This run uses the IHP SG13G2 PDK with a modified .lib file. The gates' delay, capacitance and power values were changed, so the results differ from those of the original IHP SG13G2. The other PDK files (.lef, .gds, wire RC) are unchanged.

--- config.mk ---
export PLATFORM = ihp-sg13g2
export DESIGN_NAME = ka_split_sched_22bit
export DESIGN_NICKNAME = d
export VERILOG_FILES = /design/src/rtl/ka_pkg.sv /design/src/rtl/clmul_serial_11bit.sv /design/src/rtl/ka_split_sched_22bit.sv
export SDC_FILE = /design/constraint.sdc
export NUM_CORES = 1
export LEC_CHECK = 0
export CAP_MARGIN = 20
export CORE_MARGIN = 20
export CORE_UTILIZATION = 35
export CTS_BUF_LIST = sg13g2_buf_8
export DETAILED_ROUTE_END_ITERATION = 10
export DONT_BUFFER_PORTS = 1
export GPL_TIMING_DRIVEN = 1
export LIB_FILES = /design/modified/sg13g2_stdcell_typ_1p20V_25C.lib
export PLACE_DENSITY = 0.61
export SYNTH_ARGS = -nofsm -noshare
export SYNTH_HDL_FRONTEND = slang
export SYNTH_SLANG_ARGS = --single-unit
--- constraint.sdc ---
create_clock -name clk -period 1.7 [get_ports clk]
set_input_delay 0.34 -clock clk [delete_from_list [all_inputs] [get_ports clk]]
set_output_delay 0.34 -clock clk [all_outputs]
set_load 0.01 [all_outputs]
--- src/rtl/ka_pkg.sv ---
// Shared widths and FSM encoding for the 22-bit Karatsuba producer stage.
package ka_pkg;
    localparam int HALF_W = 11;
    localparam int OP_W   = 2 * HALF_W;
    localparam int PROD_W = 2 * HALF_W - 1;

    typedef enum logic [2:0] {
        IDLE    = 3'd0,
        MUL_LO  = 3'd1,
        MUL_HI  = 3'd2,
        MUL_MID = 3'd3,
        FIN     = 3'd4,
        DONE    = 3'd5
    } state_t;
endpackage

--- src/rtl/clmul_serial_11bit.sv ---
// Bit-serial carry-less 11x11 multiplier: one y bit per cycle after a load cycle.
module clmul_serial_11bit
    import ka_pkg::*;
(
    input  logic              clk,
    input  logic              rst_n,
    input  logic              start,
    input  logic [HALF_W-1:0] x,
    input  logic [HALF_W-1:0] y,
    output logic              busy,
    output logic              done,
    output logic [PROD_W-1:0] prod
);
    localparam int CNT_W = $clog2(HALF_W);
    localparam logic [CNT_W-1:0] CNT_LAST = CNT_W'(HALF_W - 1);

    logic [PROD_W-1:0] r_x;
    logic [HALF_W-1:0] r_y;
    logic [PROD_W-1:0] r_acc;
    logic [CNT_W-1:0]  r_cnt;
    logic              r_busy;
    logic [PROD_W-1:0] w_acc_next;

    assign w_acc_next = r_acc ^ (r_y[0] ? r_x : '0);

    // done and prod are combinational so the caller captures the product on the final iteration edge
    assign busy = r_busy;
    assign done = r_busy && (r_cnt == CNT_LAST);
    assign prod = w_acc_next;

    always_ff @(posedge clk or negedge rst_n) begin
        if (!rst_n) begin
            r_x    <= '0;
            r_y    <= '0;
            r_acc  <= '0;
            r_cnt  <= '0;
            r_busy <= 1'b0;
        end else if (start) begin
            r_x    <= PROD_W'(x);
            r_y    <= y;
            r_acc  <= '0;
            r_cnt  <= '0;
            r_busy <= 1'b1;
        end else if (r_busy) begin
            r_acc  <= w_acc_next;
            r_x    <= r_x << 1;
            r_y    <= r_y >> 1;
            r_cnt  <= r_cnt + CNT_W'(1);
            r_busy <= (r_cnt != CNT_LAST);
        end
    end
endmodule

--- src/rtl/ka_split_sched_22bit.sv ---
// Karatsuba producer: splits a 22-bit operand pair and schedules three carry-less
// 11x11 products on one shared serial multiplier, presenting p_lo/p_mid/p_hi.
module ka_split_sched_22bit
    import ka_pkg::*;
(
    input  logic              clk,
    input  logic              rst_n,
    input  logic              in_valid,
    output logic              in_ready,
    input  logic [OP_W-1:0]   a_in,
    input  logic [OP_W-1:0]   b_in,
    output logic              out_valid,
    input  logic              out_ready,
    output logic [PROD_W-1:0] p_lo,
    output logic [PROD_W-1:0] p_mid,
    output logic [PROD_W-1:0] p_hi
);
    state_t            r_state;
    state_t            w_state_next;
    logic [OP_W-1:0]   r_a;
    logic [OP_W-1:0]   r_b;
    logic [PROD_W-1:0] r_p_lo;
    logic [PROD_W-1:0] r_p_mid;
    logic [PROD_W-1:0] r_p_hi;

    logic              w_mul_start;
    logic              w_mul_busy;
    logic              w_mul_done;
    logic [HALF_W-1:0] w_mul_x;
    logic [HALF_W-1:0] w_mul_y;
    logic [PROD_W-1:0] w_mul_prod;

    clmul_serial_11bit u_clmul (
        .clk   (clk),
        .rst_n (rst_n),
        .start (w_mul_start),
        .x     (w_mul_x),
        .y     (w_mul_y),
        .busy  (w_mul_busy),
        .done  (w_mul_done),
        .prod  (w_mul_prod)
    );

    always_ff @(posedge clk or negedge rst_n) begin
        if (!rst_n) r_state <= IDLE;
        else        r_state <= w_state_next;
    end

    always_comb begin
        w_state_next = r_state;
        case (r_state)
            IDLE:    if (in_valid)   w_state_next = MUL_LO;
            MUL_LO:  if (w_mul_done) w_state_next = MUL_HI;
            MUL_HI:  if (w_mul_done) w_state_next = MUL_MID;
            MUL_MID: if (w_mul_done) w_state_next = FIN;
            FIN:                     w_state_next = DONE;
            DONE:    if (out_ready)  w_state_next = IDLE;
            default:                 w_state_next = IDLE;
        endcase
    end

    // The first cycle of each MUL_* state (multiplier idle) is its load cycle
    always_comb begin
        in_ready    = (r_state == IDLE);
        out_valid   = (r_state == DONE);
        w_mul_start = 1'b0;
        w_mul_x     = r_a[HALF_W-1:0];
        w_mul_y     = r_b[HALF_W-1:0];
        case (r_state)
            MUL_LO: begin
                w_mul_start = !w_mul_busy;
            end
            MUL_HI: begin
                w_mul_start = !w_mul_busy;
                w_mul_x     = r_a[OP_W-1:HALF_W];
                w_mul_y     = r_b[OP_W-1:HALF_W];
            end
            MUL_MID: begin
                w_mul_start = !w_mul_busy;
                w_mul_x     = r_a[HALF_W-1:0] ^ r_a[OP_W-1:HALF_W];
                w_mul_y     = r_b[HALF_W-1:0] ^ r_b[OP_W-1:HALF_W];
            end
            default: ;
        endcase
    end

    always_ff @(posedge clk or negedge rst_n) begin
        if (!rst_n) begin
            r_a     <= '0;
            r_b     <= '0;
            r_p_lo  <= '0;
            r_p_mid <= '0;
            r_p_hi  <= '0;
        end else begin
            if (r_state == IDLE && in_valid) begin
                r_a <= a_in;
                r_b <= b_in;
            end
            if (w_mul_done) begin
                case (r_state)
                    MUL_LO:  r_p_lo  <= w_mul_prod;
                    MUL_HI:  r_p_hi  <= w_mul_prod;
                    MUL_MID: r_p_mid <= w_mul_prod;
                    default: ;
                endcase
            end
            if (r_state == FIN) r_p_mid <= r_p_mid ^ r_p_lo ^ r_p_hi;
        end
    end

    assign p_lo  = r_p_lo;
    assign p_mid = r_p_mid;
    assign p_hi  = r_p_hi;
endmodule

--- ihp-sg13g2_excerpts/config.mk ---
# From ihp-sg13g2/config.mk (excerpt)
# The design's config.mk overrides what is set with ?=.
export DONT_USE_CELLS += \
sg13g2_lgcp_1 \
sg13g2_sighold \
sg13g2_slgcp_1 \
sg13g2_dfrbp_2
export MIN_ROUTING_LAYER    ?= Metal2
export MAX_ROUTING_LAYER    ?= Metal5
--- ihp-sg13g2_excerpts/tech.lef ---
# From ihp-sg13g2/lef/sg13g2_tech.lef (excerpt)
LAYER Metal2
  TYPE ROUTING ;
  DIRECTION VERTICAL ;
  PITCH 0.48 ;
  WIDTH 0.20 ;
END Metal2
LAYER Metal3
  TYPE ROUTING ;
  DIRECTION HORIZONTAL ;
  PITCH 0.42 ;
  WIDTH 0.20 ;
END Metal3
LAYER Metal4
  TYPE ROUTING ;
  DIRECTION VERTICAL ;
  PITCH 0.48 ;
  WIDTH 0.20 ;
END Metal4
LAYER Metal5
  TYPE ROUTING ;
  DIRECTION HORIZONTAL ;
  PITCH 0.42 ;
  WIDTH 0.20 ;
END Metal5
# From ihp-sg13g2/lef/sg13g2_stdcell.lef (excerpt)
SITE CoreSite
  CLASS CORE ;
  SIZE 0.48 BY 3.78 ;
END CoreSite
--- ihp-sg13g2_excerpts/setRC.tcl ---
# From ihp-sg13g2/setRC.tcl (excerpt)
# Resistance in kohm and capacitance in pF, per um of wire. Final timing uses extracted values instead.
set_layer_rc -layer Metal2 -resistance 2.53519E-03 -capacitance 1.69121E-04
set_layer_rc -layer Metal3 -resistance 1.54329E-03 -capacitance 1.82832E-04
set_layer_rc -layer Metal4 -resistance 6.31424E-04 -capacitance 1.66454E-04
set_layer_rc -layer Metal5 -resistance 6.84051E-04 -capacitance 8.57431E-05
set_wire_rc -signal -resistance 2.07259E-03 -capacitance 1.73072E-04
set_wire_rc -clock -resistance 2.48603E-03 -capacitance 1.44812E-04
--- ihp-sg13g2_excerpts/modified/cells.lib ---
/* modified .lib (not the original values) */
/* An excerpt, not the whole library; the values are the modified ones that the flow read. Cells:
   for some kinds of gate, the type with the most total area after synthesis (run 1). Some cells of
   the worst setup path after synthesis (run 1) are included. Some of that path's arcs have their
   delay table, with only the index points near the path's slews and loads. The other tables are
   samples, cut to their first index points. Other cells, attributes and tables are omitted. */
/* /design/modified/sg13g2_stdcell_typ_1p20V_25C.lib (modified) */
library (sg13g2_stdcell_typ_1p20V_25C) {
  delay_model : table_lookup;
  capacitive_load_unit (1,pf);
  leakage_power_unit : "1pW";
  time_unit : "1ns";
  voltage_unit : "1V";
  input_threshold_pct_fall : 50;
  input_threshold_pct_rise : 50;
  nom_voltage : 1.2;
  output_threshold_pct_fall : 50;
  output_threshold_pct_rise : 50;
  slew_lower_threshold_pct_fall : 20;
  slew_lower_threshold_pct_rise : 20;
  slew_upper_threshold_pct_fall : 80;
  slew_upper_threshold_pct_rise : 80;
  power_lut_template (POWER_7x7ds1) {
    variable_1 : input_transition_time;
    variable_2 : total_output_net_capacitance;
  }
  lu_table_template (TIMING_DELAY_7x7ds1) {
    variable_1 : input_net_transition;
    variable_2 : total_output_net_capacitance;
  }
  power_lut_template (passive_POWER_7x1ds1) {
    variable_1 : input_transition_time;
  }
  cell (sg13g2_a22oi_1) {
    area : 10.8486;
    cell_leakage_power : 266.621;
    pin (Y) {
      direction : "output";
      function : "!((A1*A2)+(B1*B2))";
      timing () {
        related_pin : "A1";
        timing_sense : negative_unate;
        timing_type : combinational;
        cell_rise (TIMING_DELAY_7x7ds1) {
          index_1 ("0.0186, 0.0966");
          index_2 ("0.001, 0.0234");
          values ( \
            "0.0713794, 0.244926", \
            "0.108277, 0.28889" \
          );
        }
      }
    }
    pin (A1) {
      direction : "input";
      capacitance : 0.00425195;
    }
    pin (A2) {
      direction : "input";
      capacitance : 0.0042411;
    }
    pin (B1) {
      direction : "input";
      capacitance : 0.00416188;
    }
    pin (B2) {
      direction : "input";
      capacitance : 0.00413108;
    }
  }
  cell (sg13g2_and2_1) {
    area : 9.072;
    cell_leakage_power : 254.579;
    pin (X) {
      direction : "output";
      function : "(A*B)";
      timing () {
        related_pin : "A";
        timing_sense : positive_unate;
        timing_type : combinational;
        cell_rise (TIMING_DELAY_7x7ds1) {
          index_1 ("0.0186, 0.0966");
          index_2 ("0.001, 0.0234");
          values ( \
            "0.0835348, 0.170203", \
            "0.124094, 0.211989" \
          );
        }
      }
    }
    pin (A) {
      direction : "input";
      capacitance : 0.00241543;
    }
    pin (B) {
      direction : "input";
      capacitance : 0.00240931;
    }
  }
  cell (sg13g2_buf_16) {
    area : 45.36;
    pin (X) {
      direction : "output";
      function : "A";
      timing () {
        related_pin : "A";
        timing_sense : positive_unate;
        timing_type : combinational;
        cell_rise (TIMING_DELAY_7x7ds1) {
          index_1 ("0.0186, 0.0966");
          index_2 ("0.001, 0.3744, 0.624");
          values ( \
            "0.0604472, 0.140337, 0.187923", \
            "0.101099, 0.182278, 0.229764" \
          );
        }
      }
    }
    pin (A) {
      direction : "input";
      capacitance : 0.0213124;
    }
  }
  cell (sg13g2_buf_8) {
    area : 23.5872;
    cell_leakage_power : 1260.7;
    pin (X) {
      direction : "output";
      function : "A";
      timing () {
        related_pin : "A";
        timing_sense : positive_unate;
        timing_type : combinational;
        cell_rise (TIMING_DELAY_7x7ds1) {
          index_1 ("0.0186, 0.0966, 0.174");
          index_2 ("0.001, 0.1872");
          values ( \
            "0.06034, 0.139008", \
            "0.101173, 0.181111", \
            "0.127738, 0.209796" \
          );
        }
      }
    }
    pin (A) {
      direction : "input";
      capacitance : 0.0107072;
    }
  }
  cell (sg13g2_dfrbpq_1) {
    area : 48.9888;
    cell_leakage_power : 678.986;
    pin (Q) {
      direction : "output";
      function : "IQ";
      timing () {
        related_pin : "CLK";
        timing_sense : non_unate;
        timing_type : rising_edge;
        cell_rise (TIMING_DELAY_7x7ds1) {
          index_1 ("0.0186, 0.0966");
          index_2 ("0.001, 0.0234");
          values ( \
            "0.198516, 0.281376", \
            "0.246231, 0.329822" \
          );
        }
      }
    }
    pin (CLK) {
      direction : "input";
      capacitance : 0.00390525;
      internal_power () {
        rise_power (passive_POWER_7x1ds1) {
          index_1 ("0.0186, 0.0966");
          values ( \
            "0.0108259, 0.0104473" \
          );
        }
      }
    }
    pin (D) {
      direction : "input";
      capacitance : 0.00200166;
    }
    pin (RESET_B) {
      direction : "input";
      capacitance : 0.00717219;
    }
    ff (IQ,IQN) {
      clear : "RESET_B'";
      clocked_on : "CLK";
      next_state : "D";
    }
  }
  cell (sg13g2_inv_1) {
    area : 5.4432;
    cell_leakage_power : 145.537;
    pin (Y) {
      direction : "output";
      function : "!(A)";
      timing () {
        related_pin : "A";
        timing_sense : negative_unate;
        timing_type : combinational;
        cell_rise (TIMING_DELAY_7x7ds1) {
          index_1 ("0.0186, 0.0966");
          index_2 ("0.001, 0.0234");
          values ( \
            "0.0318753, 0.13159", \
            "0.0617418, 0.197437" \
          );
        }
      }
    }
    pin (A) {
      direction : "input";
      capacitance : 0.00301082;
    }
  }
  cell (sg13g2_mux2_1) {
    area : 18.144;
    cell_leakage_power : 436.02;
    pin (X) {
      direction : "output";
      function : "(!S*A0)+(S*A1)";
    }
    pin (A0) {
      direction : "input";
      capacitance : 0.00325324;
    }
    pin (A1) {
      direction : "input";
      capacitance : 0.00337499;
    }
    pin (S) {
      direction : "input";
      capacitance : 0.00590886;
    }
  }
  cell (sg13g2_mux2_2) {
    area : 19.9584;
    pin (X) {
      direction : "output";
      function : "(!S*A0)+(S*A1)";
      timing () {
        related_pin : "A0";
        timing_sense : positive_unate;
        timing_type : combinational;
        cell_rise (TIMING_DELAY_7x7ds1) {
          index_1 ("0.0186, 0.0966");
          index_2 ("0.001, 0.0468");
          values ( \
            "0.145818, 0.271774", \
            "0.206856, 0.333537" \
          );
        }
      }
    }
    pin (A0) {
      direction : "input";
      capacitance : 0.00324333;
    }
    pin (A1) {
      direction : "input";
      capacitance : 0.00336407;
    }
    pin (S) {
      direction : "input";
      capacitance : 0.00589935;
    }
  }
  cell (sg13g2_nand2_1) {
    area : 7.2576;
    cell_leakage_power : 220.176;
    pin (Y) {
      direction : "output";
      function : "!(A*B)";
      internal_power () {
        related_pin : "B";
        rise_power (POWER_7x7ds1) {
          index_1 ("0.0186, 0.0966, 0.174");
          index_2 ("0.001, 0.0234, 0.039");
          values ( \
            "0.00163043, 0.00175375, 0.00173312", \
            "0.00150292, 0.00163996, 0.00164431", \
            "0.00160016, 0.00158842, 0.00161944" \
          );
        }
      }
    }
    pin (A) {
      direction : "input";
      capacitance : 0.00398258;
    }
    pin (B) {
      direction : "input";
      capacitance : 0.00410981;
    }
  }
  cell (sg13g2_nand3b_1) {
    area : 12.7008;
    pin (Y) {
      direction : "output";
      function : "!(!A_N*B*C)";
      timing () {
        related_pin : "C";
        timing_sense : negative_unate;
        timing_type : combinational;
        cell_fall (TIMING_DELAY_7x7ds1) {
          index_1 ("0.0186, 0.0966, 0.174, 0.3294");
          index_2 ("0.001, 0.0234, 0.039");
          values ( \
            "0.0668605, 0.217905, 0.321374", \
            "0.0945961, 0.251916, 0.355939", \
            "0.113142, 0.280861, 0.386239", \
            "0.13903, 0.330641, 0.442002" \
          );
        }
      }
    }
    pin (A_N) {
      direction : "input";
      capacitance : 0.00306713;
    }
    pin (B) {
      direction : "input";
      capacitance : 0.00410286;
    }
    pin (C) {
      direction : "input";
      capacitance : 0.00412598;
    }
  }
  cell (sg13g2_nor2_1) {
    area : 7.2576;
    cell_leakage_power : 154.238;
    pin (Y) {
      direction : "output";
      function : "!(A+B)";
    }
    pin (A) {
      direction : "input";
      capacitance : 0.00340556;
    }
    pin (B) {
      direction : "input";
      capacitance : 0.00326935;
    }
  }
  cell (sg13g2_nor3_2) {
    area : 16.3296;
    pin (Y) {
      direction : "output";
      function : "!(A+B+C)";
      timing () {
        related_pin : "A";
        timing_sense : negative_unate;
        timing_type : combinational;
        cell_rise (TIMING_DELAY_7x7ds1) {
          index_1 ("0.174, 0.3294, 0.6408");
          index_2 ("0.001, 0.0468");
          values ( \
            "0.122948, 0.362441", \
            "0.143957, 0.406339", \
            "0.16702, 0.479553" \
          );
        }
      }
    }
    pin (A) {
      direction : "input";
      capacitance : 0.00645085;
    }
    pin (B) {
      direction : "input";
      capacitance : 0.00644202;
    }
    pin (C) {
      direction : "input";
      capacitance : 0.00624047;
    }
  }
  cell (sg13g2_o21ai_1) {
    area : 9.072;
    cell_leakage_power : 177.296;
    pin (Y) {
      direction : "output";
      function : "!((A1+A2)*B1)";
      timing () {
        related_pin : "A2";
        timing_sense : negative_unate;
        timing_type : combinational;
        cell_fall (TIMING_DELAY_7x7ds1) {
          index_1 ("0.0186, 0.0966");
          index_2 ("0.001, 0.0234, 0.039");
          values ( \
            "0.0479733, 0.163081, 0.241389", \
            "0.07633, 0.205864, 0.285184" \
          );
        }
      }
    }
    pin (A1) {
      direction : "input";
      capacitance : 0.00320297;
    }
    pin (A2) {
      direction : "input";
      capacitance : 0.00317357;
    }
    pin (B1) {
      direction : "input";
      capacitance : 0.00304915;
    }
  }
  cell (sg13g2_or2_1) {
    area : 9.072;
    cell_leakage_power : 268.854;
    pin (X) {
      direction : "output";
      function : "(A+B)";
      timing () {
        related_pin : "A";
        timing_sense : positive_unate;
        timing_type : combinational;
        cell_rise (TIMING_DELAY_7x7ds1) {
          index_1 ("0.0186, 0.0966");
          index_2 ("0.001, 0.0234");
          values ( \
            "0.0665127, 0.144362", \
            "0.110366, 0.188833" \
          );
        }
      }
    }
    pin (A) {
      direction : "input";
      capacitance : 0.0029625;
    }
    pin (B) {
      direction : "input";
      capacitance : 0.00275654;
    }
  }
  cell (sg13g2_xor2_1) {
    area : 14.5152;
    cell_leakage_power : 510.095;
    pin (X) {
      direction : "output";
      function : "(A^B)";
      timing () {
        related_pin : "A";
        timing_sense : non_unate;
        timing_type : combinational;
        cell_rise (TIMING_DELAY_7x7ds1) {
          index_1 ("0.0186, 0.0966, 0.174");
          index_2 ("0.001, 0.0234, 0.039");
          values ( \
            "0.0663606, 0.215454, 0.317567", \
            "0.0986937, 0.252857, 0.355303", \
            "0.11848, 0.284342, 0.387645" \
          );
        }
      }
      internal_power () {
        related_pin : "B";
        rise_power (POWER_7x7ds1) {
          index_1 ("0.0186, 0.0966");
          index_2 ("0.001, 0.0234");
          values ( \
            "0.00601146, 0.00565724", \
            "0.00542192, 0.00537496" \
          );
        }
      }
    }
    pin (A) {
      direction : "input";
      capacitance : 0.00706668;
    }
    pin (B) {
      direction : "input";
      capacitance : 0.0063168;
    }
  }
}
Results with the modified .lib:
; ---- Cells and area after synthesis (run 1), for the excerpt's cell types
[synth_cells_by_type]
columns = cell, count, total_area_um2
row1 = dfrbpq_1, 168, 8230.1
row2 = xor2_1, 63, 914.5
row3 = nand2_1, 111, 805.6
row4 = mux2_1, 44, 798.3
row5 = a22oi_1, 50, 542.4
row6 = buf_8, 20, 471.7
row7 = nor2_1, 50, 362.9
row8 = and2_1, 22, 199.6
row9 = inv_1, 33, 179.6
row10 = mux2_2, 9, 179.6
row11 = buf_16, 3, 136.1
row12 = o21ai_1, 11, 99.8
row13 = nand3b_1, 2, 25.4
row14 = or2_1, 2, 18.1
row15 = nor3_2, 1, 16.3
row16 = other types (14), 170, 1912.4
row17 = total, 759, 14892.5

; ---- Cell delays on the worst setup path before layout (run 1)
; No wires, ideal clock.
[synth_path_start]
path_kind = reg-to-reg
launch_clock_arrival_ns = 0.0000
[synth_path_arcs]
columns = cell, arc, edges, input_slew_ns, fanout, output_load_pF, arc_delay_ns, t_out_ns
row1 = dfrbpq_1, CLK -> Q, rise -> rise, 0.0000, 5, 0.0230, 0.2683, 0.2683
row2 = nand3b_1, C -> Y, rise -> fall, 0.1290, 5, 0.0258, 0.2801, 0.5484
row3 = nor3_2, A -> Y, fall -> rise, 0.2624, 1, 0.0109, 0.1894, 0.7378
row4 = buf_8, A -> X, rise -> rise, 0.1351, 7, 0.0566, 0.1386, 0.8764
row5 = buf_16, A -> X, rise -> rise, 0.0494, 10, 0.0480, 0.0866, 0.9630
row6 = mux2_2, A0 -> X, rise -> rise, 0.0294, 1, 0.0034, 0.1607, 1.1237
row7 = o21ai_1, A2 -> Y, rise -> fall, 0.0525, 1, 0.0020, 0.0658, 1.1895
[synth_capture]
arrival_time_ns = 1.1895
t_required_ns = 1.5382
slack_ns = 0.3487

Results with the modified .lib:
==> metrics, run 1 <==
outcome=finished with violations; failing checks=max-fanout violations; pins over their slew limit=0; vias=roughly 5.3k; Num CTS Buffers=49; largest net degree at the start of global routing=approximately 170; vias in the first global route=a little under 6k; Syn Nets=roughly 800; Remaining DRCs=0; placed insts=795; Avg Synthesized Cell Area=between 15 and 20 sq um; CTS Sinks=168; diode count=0; sw power=roughly 0.0040 W; WL/cell=30.1 um; Setup TNS=0 ns; first-pass GRT wire length=40.1 mm; num tapcells=0; CP dominant cell by count=buf_2; slew margin rel.=between 80 and 90%; mapped cell area=around 15,000 sq um; Peak VDD IR=between 0.01 and 0.015 V; non-filler instance count after layout=roughly 850; WP data required=about 1.9 ns; final wirelength=between 20 and 30 mm; biggest area consumer among synthesized cells=dfrbpq_1; fin nets=895; critical path class=flip-flop to flip-flop; Peak Freq=0.633 GHz; die width=between 200 and 250 um; chip height=approximately 250 um; Root Driver=buf_8; Seq pwr share=about three fifths; Static Leak=3800 nW; slowest stage delay, CP=approximately 0.27 ns; hpwl dp=between 15 and 20 mm; gr ovfl total=0; Internal=between 0.009 and 0.01 W; Hold/Removal Path Class=input pin to async pin; Worst Slack Setup Final=0.120 ns; IO Pins=between 100 and 150; combinational power share=about a fifth; clock latency on the worst-skew pair=0.35 ns; sequential fraction of the synthesis area=between 50% and 60%; max_cap viols=0; Core ar.=41,300 sq um; H-Tree Depth=5; Worst Path Arrival=around 1.8 ns; pre-CTS setup slack=~0.045 ns; Cells after Synth=roughly 760; crit path max-delay cell type=dfrbpq_1; ranking of synthesized cells by area=dfrbpq_1 55%, xor2_1 6.1%, nand2_1 5.4%, mux2_1 5.4%, a22oi_1 3.6%; worst path bufs/invs=4; CP top delay family=buffers and inverters; Worst-path clk slew=~0.030 ns; Synthesis Warnings=1; pwr/cell area=around 860 nW/um^2; Final Hold Viols=0; period utilisation layout=between 90% and 100%; RSZ-0062 raised after global routing=yes; antenna violations before repair=0; minimum clock period=between 1.5 and 2 ns; Setup Skew=approximately 0.0067 ns; Vias/cell=~6.3; number of distinct library cells after synthesis=29; final core utilization=roughly two fifths; ratio of cells with drive above 1 in the final layout=12.0%; GPL Wtd Cong=0.511; crit path cell chain=nand3b_1 > buf_1 > nor4_2 > buf_8 > buf_2 > buf_2 > nor2_1 > a21oi_1; critical path endpoint category=flip-flop; Starting DRT DRC Count=~230; Area growth syn-to-layout=7.72%; Die ar.=60,700 sq um; Filler cells=2,494; total track usage=5.67%; Initial Utilization=a little over a third; Clock Tree Buf Depth=3; CP startpoint kind=flip-flop; Final setup viols=0; Hold WS=0.140 ns; Synth top area share=55.3%; TritonCTS clock tree=built; first-pass iteration count of the detailed router=5; #FFs+latches synth=168; Clock Power Share=between 10% and 20%; crit-path max FO=8; Worst Max-Slew Pin Slew=approximately 0.32 ns; row count=53; Port Buffers=0; Post-DRT Antenna Nets=0; switching part of the total power=between 20% and 30%; pins over their fanout limit=1
==> per-stage QoR <==
step / power [W] / cell area [sq um]
final: 0.0138 / 16000
after global routing: 0.0146 / 16000
after CTS: 0.0139 / 16000
after detailed placement: 0.0112 / 14800
after global placement: 0.0112 / 14800
after floorplan: 0.0105 / 14900
==> metal layers <==
metal   routed length, um  vias to the layer above  GRT usage, %
Metal1                  -                     2871             -
Metal2              12000                     2427          12.4
Metal4                348                        0             0
Metal3              13400                       44          10.5
Metal5                  0                        -             0
==> registers in the layout, indices dropped and copies added, names as in the netlist <==
register	flops
p_hi	21
p_lo	21
p_mid	21
r_a	22
r_b	22
r_state	3
u_clmul.busy	1
u_clmul.r_acc	21
u_clmul.r_cnt	4
u_clmul.r_x	21
u_clmul.r_y	11
==> worst paths after layout <==
kind | end | start | cells past startpoint | slack [ns]
max in group asynchronous | r_a[16] | rst_n | 0 | 1.32
max | p_hi[15] | u_clmul.r_cnt[2] | 8 | 0.12
min in group clk | r_b[7] | b_in[7] | 1 | 0.18
max reg2reg | p_hi[15] | u_clmul.r_cnt[2] | 8 | 0.12
min | p_mid[12] | rst_n | 0 | 0.14
min reg2reg | u_clmul.r_y[5] | u_clmul.r_y[6] | 2 | 0.38
==> cells in the final DEF, fill, tap and decap left out, types with 2 or more instances in the layout <==
master      n
mux2_1     44
mux2_2      9
buf_2      15
nand2b_1    5
inv_1      41
xor2_1     63
and2_1     22
dfrbpq_1  168
nor4_2     14
nor3_1     25
nor2b_1    12
a21oi_1    43
buf_4       5
nor3_2      2
nor2_1     50
nand3b_1    2
or2_1       2
buf_8      56
nand2_1   111
a22oi_1    50
xnor2_1    14
and3_1     12
o21ai_1    11
a21o_1     14
buf_1      60
==> kinds of logic after synthesis <==
logic type             after synthesis  synth area share (%)
buffers and inverters               83                  7.02
flip-flops                         168                  55.3
AND/OR/NAND/NOR                    259                  15.4
AO/OA/AOI/OAI                      119                  8.22
multiplexers                        53                  6.57
XOR/XNOR                            77                  7.50
==> cells in the mapped netlist <==
cell and n:
dfrbpq_1 168, nand2_1 111, xor2_1 63, a22oi_1 50, nor2_1 50, mux2_1 44, a21oi_1 43, inv_1 33
nor3_1 26, and2_1 22, buf_8 20, a21o_1 14, buf_1 14, nor4_2 14, xnor2_1 14, and3_1 12
nor2b_1 12, o21ai_1 11, mux2_2 9, buf_4 7, buf_2 6, nand2b_1 5, buf_16 3, nand3b_1 2
or2_1 2, a21oi_2 1, nand3_1 1, nor3_2 1, or3_1 1
==> what timing repair did <==
| action | in CTS | in global routing |
|---|---|---|
| hold buffers | 0 | 0 |
| gates resized for setup | 0 | 2 |
| setup buffers | 0 | 1 |
| setup endpoints to repair | 0 | 29 |
| endpoints found under the hold margin | 0 | 0 |
==> area by class of cell <==
cell class                      count  area [sq um]  area share [%]
Clock buffer                       49          1160            7.20
Timing Repair Buffer               87           809            5.04
Inverter                           33           180            1.12
Sequential cell                   168          8230            51.3
Clock inverter                      8          43.5           0.271
Multi-Input combinational cell    508          5630            35.1
==> power groups by stage <==
stage / Sequential (W) / Clock (W) / Combinational, W
final: 0.00846 / 0.00265 / 0.00268
after detailed placement: 0.00857 / 0 / 0.00268
after CTS: 0.00852 / 0.00269 / 0.00269
after floorplan: 0.00821 / 0 / 0.00224
after global placement: 0.00855 / 0 / 0.00264
after global routing: 0.00865 / 0.00287 / 0.00303
No activity file was read; power rests on OpenSTA's default activity.
==> inputs of run 2 (changes only) <==
--- a/config.mk
+++ b/config.mk
@@ -12,4 +12,5 @@
 export DETAILED_ROUTE_END_ITERATION = 10
 export DONT_BUFFER_PORTS = 1
+export GPL_ROUTABILITY_DRIVEN = 0
 export GPL_TIMING_DRIVEN = 1
 export LIB_FILES = /design/modified/sg13g2_stdcell_typ_1p20V_25C.lib
==> constraint.sdc (replaced) <==
create_clock -name clk -period 1.7 [get_ports clk]
set_input_delay 0.34 -clock clk [delete_from_list [all_inputs] [get_ports clk]]
set_output_delay 0.34 -clock clk [all_outputs]
set_load 0.1 [all_outputs]
Results with the modified .lib:
==> run 2 against run 1 <==
Compared with the run above: the flow still finishes with violations (max-fanout violations); fmax rose by 1.3%; critical path depth shrank 4; die area unchanged; total power is 14% higher; largest cell class unchanged.
==> metrics, run 2 (synthesis gave the netlist of run 1 again) <==
pins over their slew limit=0 (unchanged); final core utilization=40.1% (+1.2 points); Initial Utilization=36.1% (unchanged); Post-DRT Antenna Nets=0 (unchanged); Remaining DRCs=0 (unchanged); worst reg2reg path depth=7 (-1); crit-path max FO=7 (-1); Core ar.=41,300 sq um (unchanged); first-pass GRT wire length=40.8 mm (+1.8%); row count=53 (unchanged); cell area after layout=16,500 sq um (+3.0%); first-pass iteration count of the detailed router=4 (-1); crit path cell chain=nand2b_1 > buf_1 > nor2_2 > buf_8; Worst Max-Slew Pin Slew=0.503 ns (+0.180 ns); max_cap viols=0 (unchanged); Final Hold Viols=0 (unchanged); most frequent cells in the layout=164 x dfrbpq_1, 110 x nand2_1, 109 x buf_1, 63 x xor2_1, 55 x buf_8; IO Pins=113 (unchanged); critical path class=flip-flop to output port; fin nets=958 (+7.0%); H-Tree Depth=5 (unchanged); ratio of cells with drive above 1 in the final layout=13.4% (+1.5 points); Root Driver=buf_8; gr ovfl total=0 (unchanged); Worst Path Arrival=1.22 ns (-0.54 ns); TritonCTS clock tree=built; Hold Buf Count CTS=0 (unchanged); final wirelength=26.4 mm (+2.7%); chip height=246 um (unchanged); top flop regs=r_a (22), r_b (22); diode count=0 (unchanged); Final setup viols=0 (unchanged); total track usage=5.80% (+0.13 points); Setup TNS=0 ns (unchanged); Die ar.=60,700 sq um (unchanged); Starting DRT DRC Count=210 (-9.5%); Peak VDD IR=0.0116 V (+0.22%); minimum clock period=1.56 ns (-0.0207 ns); die width=246 um (unchanged); Port Buffers=0 (unchanged); Num CTS Buffers=49 (unchanged); CTS Sinks=168 (unchanged); Clock Tree Buf Depth=3 (unchanged); RSZ-0062 raised after global routing=no; period utilisation layout=91.7% (-1.2 points); vias=5,526 (+3.4%); slowest stage delay, CP=0.30 ns (+0.03 ns); pins over their fanout limit=1 (unchanged); WL/cell=28.8 um (-4.4%); Peak Freq=0.642 GHz (+1.3%); Setup Skew=0.00918 ns (+0.00247 ns); commonest non-fill, non-tap cell in the layout=dfrbpq_1; outcome=finished with violations; Hold/Removal Path Class=input pin to async pin; Static Leak=3720 nW (-2.0%); slew margin rel.=79.9% (-7.2 points); Area growth syn-to-layout=11.0%; num tapcells=0 (unchanged); failing checks=max-fanout violations; Vias/cell=6.03 (-3.8%); CP startpoint kind=flip-flop; largest net degree at the start of global routing=169 (unchanged); DP Area=15,300 sq um (+3.0%); hpwl dp=19.5 mm (+3.6%); Worst-path clk slew=0.03 ns (about the same); WP data required=1.36 ns (-0.52 ns); crit path max-delay cell type=dfrbpq_2; vias in the first global route=5,844 (+0.12%); pwr/cell area=955 nW/um^2 (+11%); critical path endpoint category=output port; clock latency on the worst-skew pair=0.36 ns (about the same); antenna violations before repair=0 (unchanged)
[run 2: changes by cell type in the layout (fill, tap and decap cells not counted), moves of 2 or more]
| cell | change |
|---|---|
| buf_1 | +49 |
| buf_2 | +17 |
| dfrbpq_1 | -4 |
| dfrbpq_2 | +4 |
| buf_4 | -2 |
| nor2_1 | -2 |
| nor2_2 | +2 |
[run 2: through the flow]
| step | hold slack, ns | total power [W] | cells | setup WS [ns] |
|---|---|---|---|---|
| floorplan | 0.347 | 0.0122 | 759 | -0.0552 |
| global placement | 0.360 | 0.0131 | 858 | 0.0546 |
| detailed placement | 0.368 | 0.0132 | 858 | -0.0404 |
| CTS | 0.152 | 0.0159 | 916 | 0.0342 |
| global route | 0.141 | 0.0165 | 917 | 0.00244 |
| finish | 0.141 | 0.0158 | 917 | 0.141 |
[run 2: what timing repair did]
| item | 4_1_cts | 5_1_grt |
|---|---|---|
| pin swaps | 0 | 2 |
| endpoints found under the hold margin | 0 | 0 |
| setup endpoints to repair | 8 | 19 |
| setup buffers | 0 | 1 |
| gates resized for setup | 4 | 4 |
[run 2: power by group]
part           internal, W  switching [W]
Sequential         0.00740       0.000801
Combinational      0.00124        0.00368
Clock              0.00120        0.00146
Total              0.00984        0.00593
[run 2: final cells by class]
| type | instances | area [sq um] |
|---|---|---|
| Clock buffer | 49 | 1160 |
| Clock inverter | 9 | 49.0 |
| Fill cell | 2505 | 24700 |
| Inverter | 33 | 180 |
| Multi-Input combinational cell | 508 | 5640 |
| Sequential cell | 168 | 8240 |
| Timing Repair Buffer | 150 | 1270 |
[run 2: path summary, 6_finish.rpt]
kind	slack, ns	startpoint	end
worst min register to register	0.38	u_clmul.r_y[4]	u_clmul.r_y[3]
worst max register to register	0.15	u_clmul.r_cnt[0]	p_lo[18]
min in group clk	0.18	b_in[7]	r_b[7]
worst max-delay path	0.14	r_state[1]	out_valid
worst min-delay path	0.14	rst_n	r_b[5]
max in group asynchronous	1.23	rst_n	p_mid[10]
[run 2: routing by layer]
| layer | wire [um] | vias to the layer above | GRT usage [%] |
|---|---|---|---|
| Metal1 | - | 2989 | - |
| Metal4 | 123 | 0 | 0 |
| Metal2 | 13100 | 2511 | 13.2 |
| Metal3 | 13100 | 26 | 10.3 |
| Metal5 | 0 | - | 0 |
[run 2: critical path, delay by kind of cell, from the launching register on]
family	cells	cell delay, ns
simple gates	2	0.28
buf+inv	2	0.29
flops	1	0.30
==> inputs of run 3 (changes only) <==
Settings changed: ABC_AREA set to 1, CORE_ASPECT_RATIO set to 1.2.
Results with the modified .lib:
==> run 3 against run 2 <==
Compared with the run above: the flow still finishes with violations (max-fanout violations); cell area grew 1.8%; critical path depth unchanged; first-iteration DRC count down 21%; clock power about the same; area after synthesis rose by 0.77%; worst setup slack worse by 0.030 ns; sequential cell count stayed put; critical path type unchanged; highest routed layer unchanged.
==> metrics, run 3 <==
ranking of synthesized cells by area=dfrbpq_1 55%, nand2_1 8.9%, xnor2_1 5.8%, o21ai_1 4.7%, mux2_1 3.6%; period utilisation layout=93.4% (+1.8 points); Syn Nets=922 (+14%); final core utilization=40.0% (-0.074 points); Post-DRT Antenna Nets=0 (unchanged); top flop regs=r_a (22), r_b (22); pins over their slew limit=0 (unchanged); Peak VDD IR=0.0287 V (+150%); pwr/cell area=971 nW/um^2 (+1.7%); slew margin rel.=79.2% (-0.72 points); Static Leak=3790 nW (+2.0%); Synth top area share=54.8% (-0.42 points); Setup Skew=0.00775 ns (-0.00143 ns); Port Buffers=0 (unchanged); CP startpoint kind=flip-flop; Initial Utilization=35.7% (-0.43 points); pins over their fanout limit=1 (unchanged); Final setup viols=0 (unchanged); Clock Power Share=16.3% (-0.5 points); most frequent cells in the layout=185 x nand2_1, 167 x dfrbpq_1, 117 x buf_1, 81 x inv_1, 77 x o21ai_1; critical path endpoint category=output port; Vias/cell=5.70 (-5.4%); synth cell count leaders=185 x nand2_1, 168 x dfrbpq_1, 77 x o21ai_1; combinational power share=33.8% (+2.6 points); Area growth syn-to-layout=12.1%; Avg Synthesized Cell Area=17.2 sq um (-12%); Filler cells=2,578 (+2.9%); die width=229 um (-7.0%); biggest area consumer among synthesized cells=dfrbpq_1; Worst Max-Slew Pin Slew=0.521 ns (+0.0182 ns); hpwl dp=19.8 mm (+1.7%); first-pass iteration count of the detailed router=4 (unchanged); Primary FF master, synth=dfrbpq_1; H-Tree Depth=5 (unchanged); Synthesis Warnings=1 (unchanged); row count=59 (+11%); Setup TNS=0 ns (unchanged); mapped cell area=15,000 sq um (+0.77%); most frequent cell after synthesis=nand2_1; RR Startpoint=r_state[1]; RSZ-0062 raised after global routing=no; sw power=0.00639 W (+7.7%); number of distinct library cells after synthesis=29 (unchanged); antenna violations before repair=0 (unchanged); Hold/Removal Path Class=input pin to async pin; critical path class=flip-flop to output port; final wirelength=26.9 mm (+1.8%); diode count=0 (unchanged); Hold WS=0.137 ns (-0.00378 ns); Num CTS Buffers=49 (unchanged); #FFs+latches synth=168 (unchanged); WL/cell=25.9 um (-10%); Cells after Synth=874 (+15%); switching part of the total power=39.1% (+1.5 points); Die ar.=61,100 sq um (+0.76%); Worst-path clk slew=0.03 ns (about the same); Hold Buf Count CTS=0 (unchanged); launch point of the worst path=r_state[0]; num tapcells=0 (unchanged); Core ar.=42,100 sq um (+2.0%); failing checks=max-fanout violations; TritonCTS clock tree=built; max_cap viols=0 (unchanged); chip height=267 um (+8.3%); IO Pins=113 (unchanged); gr ovfl total=0 (unchanged); ratio of cells with drive above 1 in the final layout=13.0% (-0.39 points); crit-path max FO=6 (-1); Peak Freq=0.629 GHz (-1.9%); sequential fraction of the synthesis area=54.8% (-0.42 points); Final Hold Viols=0 (unchanged); vias in the first global route=6,168 (+5.5%); Starting DRT DRC Count=166 (-21%); clock latency on the worst-skew pair=0.36 ns (about the same); commonest non-fill, non-tap cell in the layout=nand2_1; Root Driver=buf_8; Seq pwr share=49.9% (-2.1 points); Clock Tree Buf Depth=3 (unchanged); largest net degree at the start of global routing=169 (unchanged); first-pass GRT wire length=41.9 mm (+2.6%); fin nets=1,079 (+13%); Worst Path Arrival=1.25 ns (+0.03 ns); CTS Sinks=168 (unchanged); total track usage=5.93% (+0.13 points); WP data required=1.36 ns (about the same); Remaining DRCs=0 (unchanged); outcome=finished with violations; minimum clock period=1.59 ns (+0.0298 ns); Internal=0.00994 W (+1.0%); vias=5,912 (+7.0%)
run 3: cell count changes after synthesis, moves of 18 or more:
cell and delta:
a22oi_1 -28, and2_1 -22, inv_1 +40, nand2_1 +74
nor2_1 +18, o21ai_1 +66, xnor2_1 +46, xor2_1 -49
run 3: what timing repair did:
action,CTS,global route
pin swaps,1,2
setup endpoints to repair,1,17
setup buffers,0,2
resized for setup,1,3
run 3: power by group through the flow:
stage	logic, W	registers, W	clock network, W
finish	0.00553	0.00815	0.00266
global route	0.00602	0.00830	0.00291
CTS	0.00559	0.00818	0.00272
detailed placement	0.00555	0.00823	0
global placement	0.00551	0.00820	0
floorplan	0.00275	0.00994	0
run 3: final cells by class:
| cell class | count | area, sq um | area share, % |
|---|---|---|---|
| clock inverter | 8 | 43.5 | 0.259 |
| inverter | 82 | 470 | 2.79 |
| multi-input combinational | 578 | 5630 | 33.5 |
| timing repair buffer | 152 | 1290 | 7.67 |
| sequential | 168 | 8230 | 48.9 |
| clock buffer | 49 | 1160 | 6.87 |
run 3: per-stage QoR:
stage	instance area, sq um	worst slack [ns]	std cells	power [W]
2_1_floorplan	15000	-0.0673	874	0.0127
3_3_place_gp	15600	0.141	978	0.0137
3_5_place_dp	15600	0.105	978	0.0138
4_1_cts	16800	0.00577	1035	0.0165
5_1_grt	16800	0.00298	1037	0.0172
6_report	16800	0.111	1037	0.0163
run 3: metal layers:
layer	GRT usage [%]	wire [um]	part of all wire (%)
Metal5	0	0	0
Metal4	0.0913	391	1.5
Metal3	10.2	12800	48
Metal2	13.8	13700	51
run 3: path summary, 6_finish.rpt:
| check | end | slack [ns] | cells after the start |
|---|---|---|---|
| hold reg to reg | u_clmul.r_acc[19] | 0.38 | 2 |
| max in group asynchronous | r_a[2] | 1.25 | 0 |
| setup / recovery | out_valid | 0.11 | 4 |
| min in group clk | r_b[7] | 0.14 | 2 |
| hold / removal | p_mid[12] | 0.14 | 0 |
| setup reg to reg | p_mid[6] | 0.14 | 8 |
run 3: cell families after synthesis:
logic type	synth area share [%]
AO/OA/AOI/OAI	8.81
XOR/XNOR	7.16
buffers and inverters	7.70
flip-flops	54.8
multiplexers	3.63
AND/OR/NAND/NOR	17.9
run 3: worst max-delay path, cell delays in order, from the launching register on:
cell      delay [ns]
dfrbpq_1        0.34
inv_2           0.11
buf_1           0.13
nor3_2          0.09
buf_4           0.21
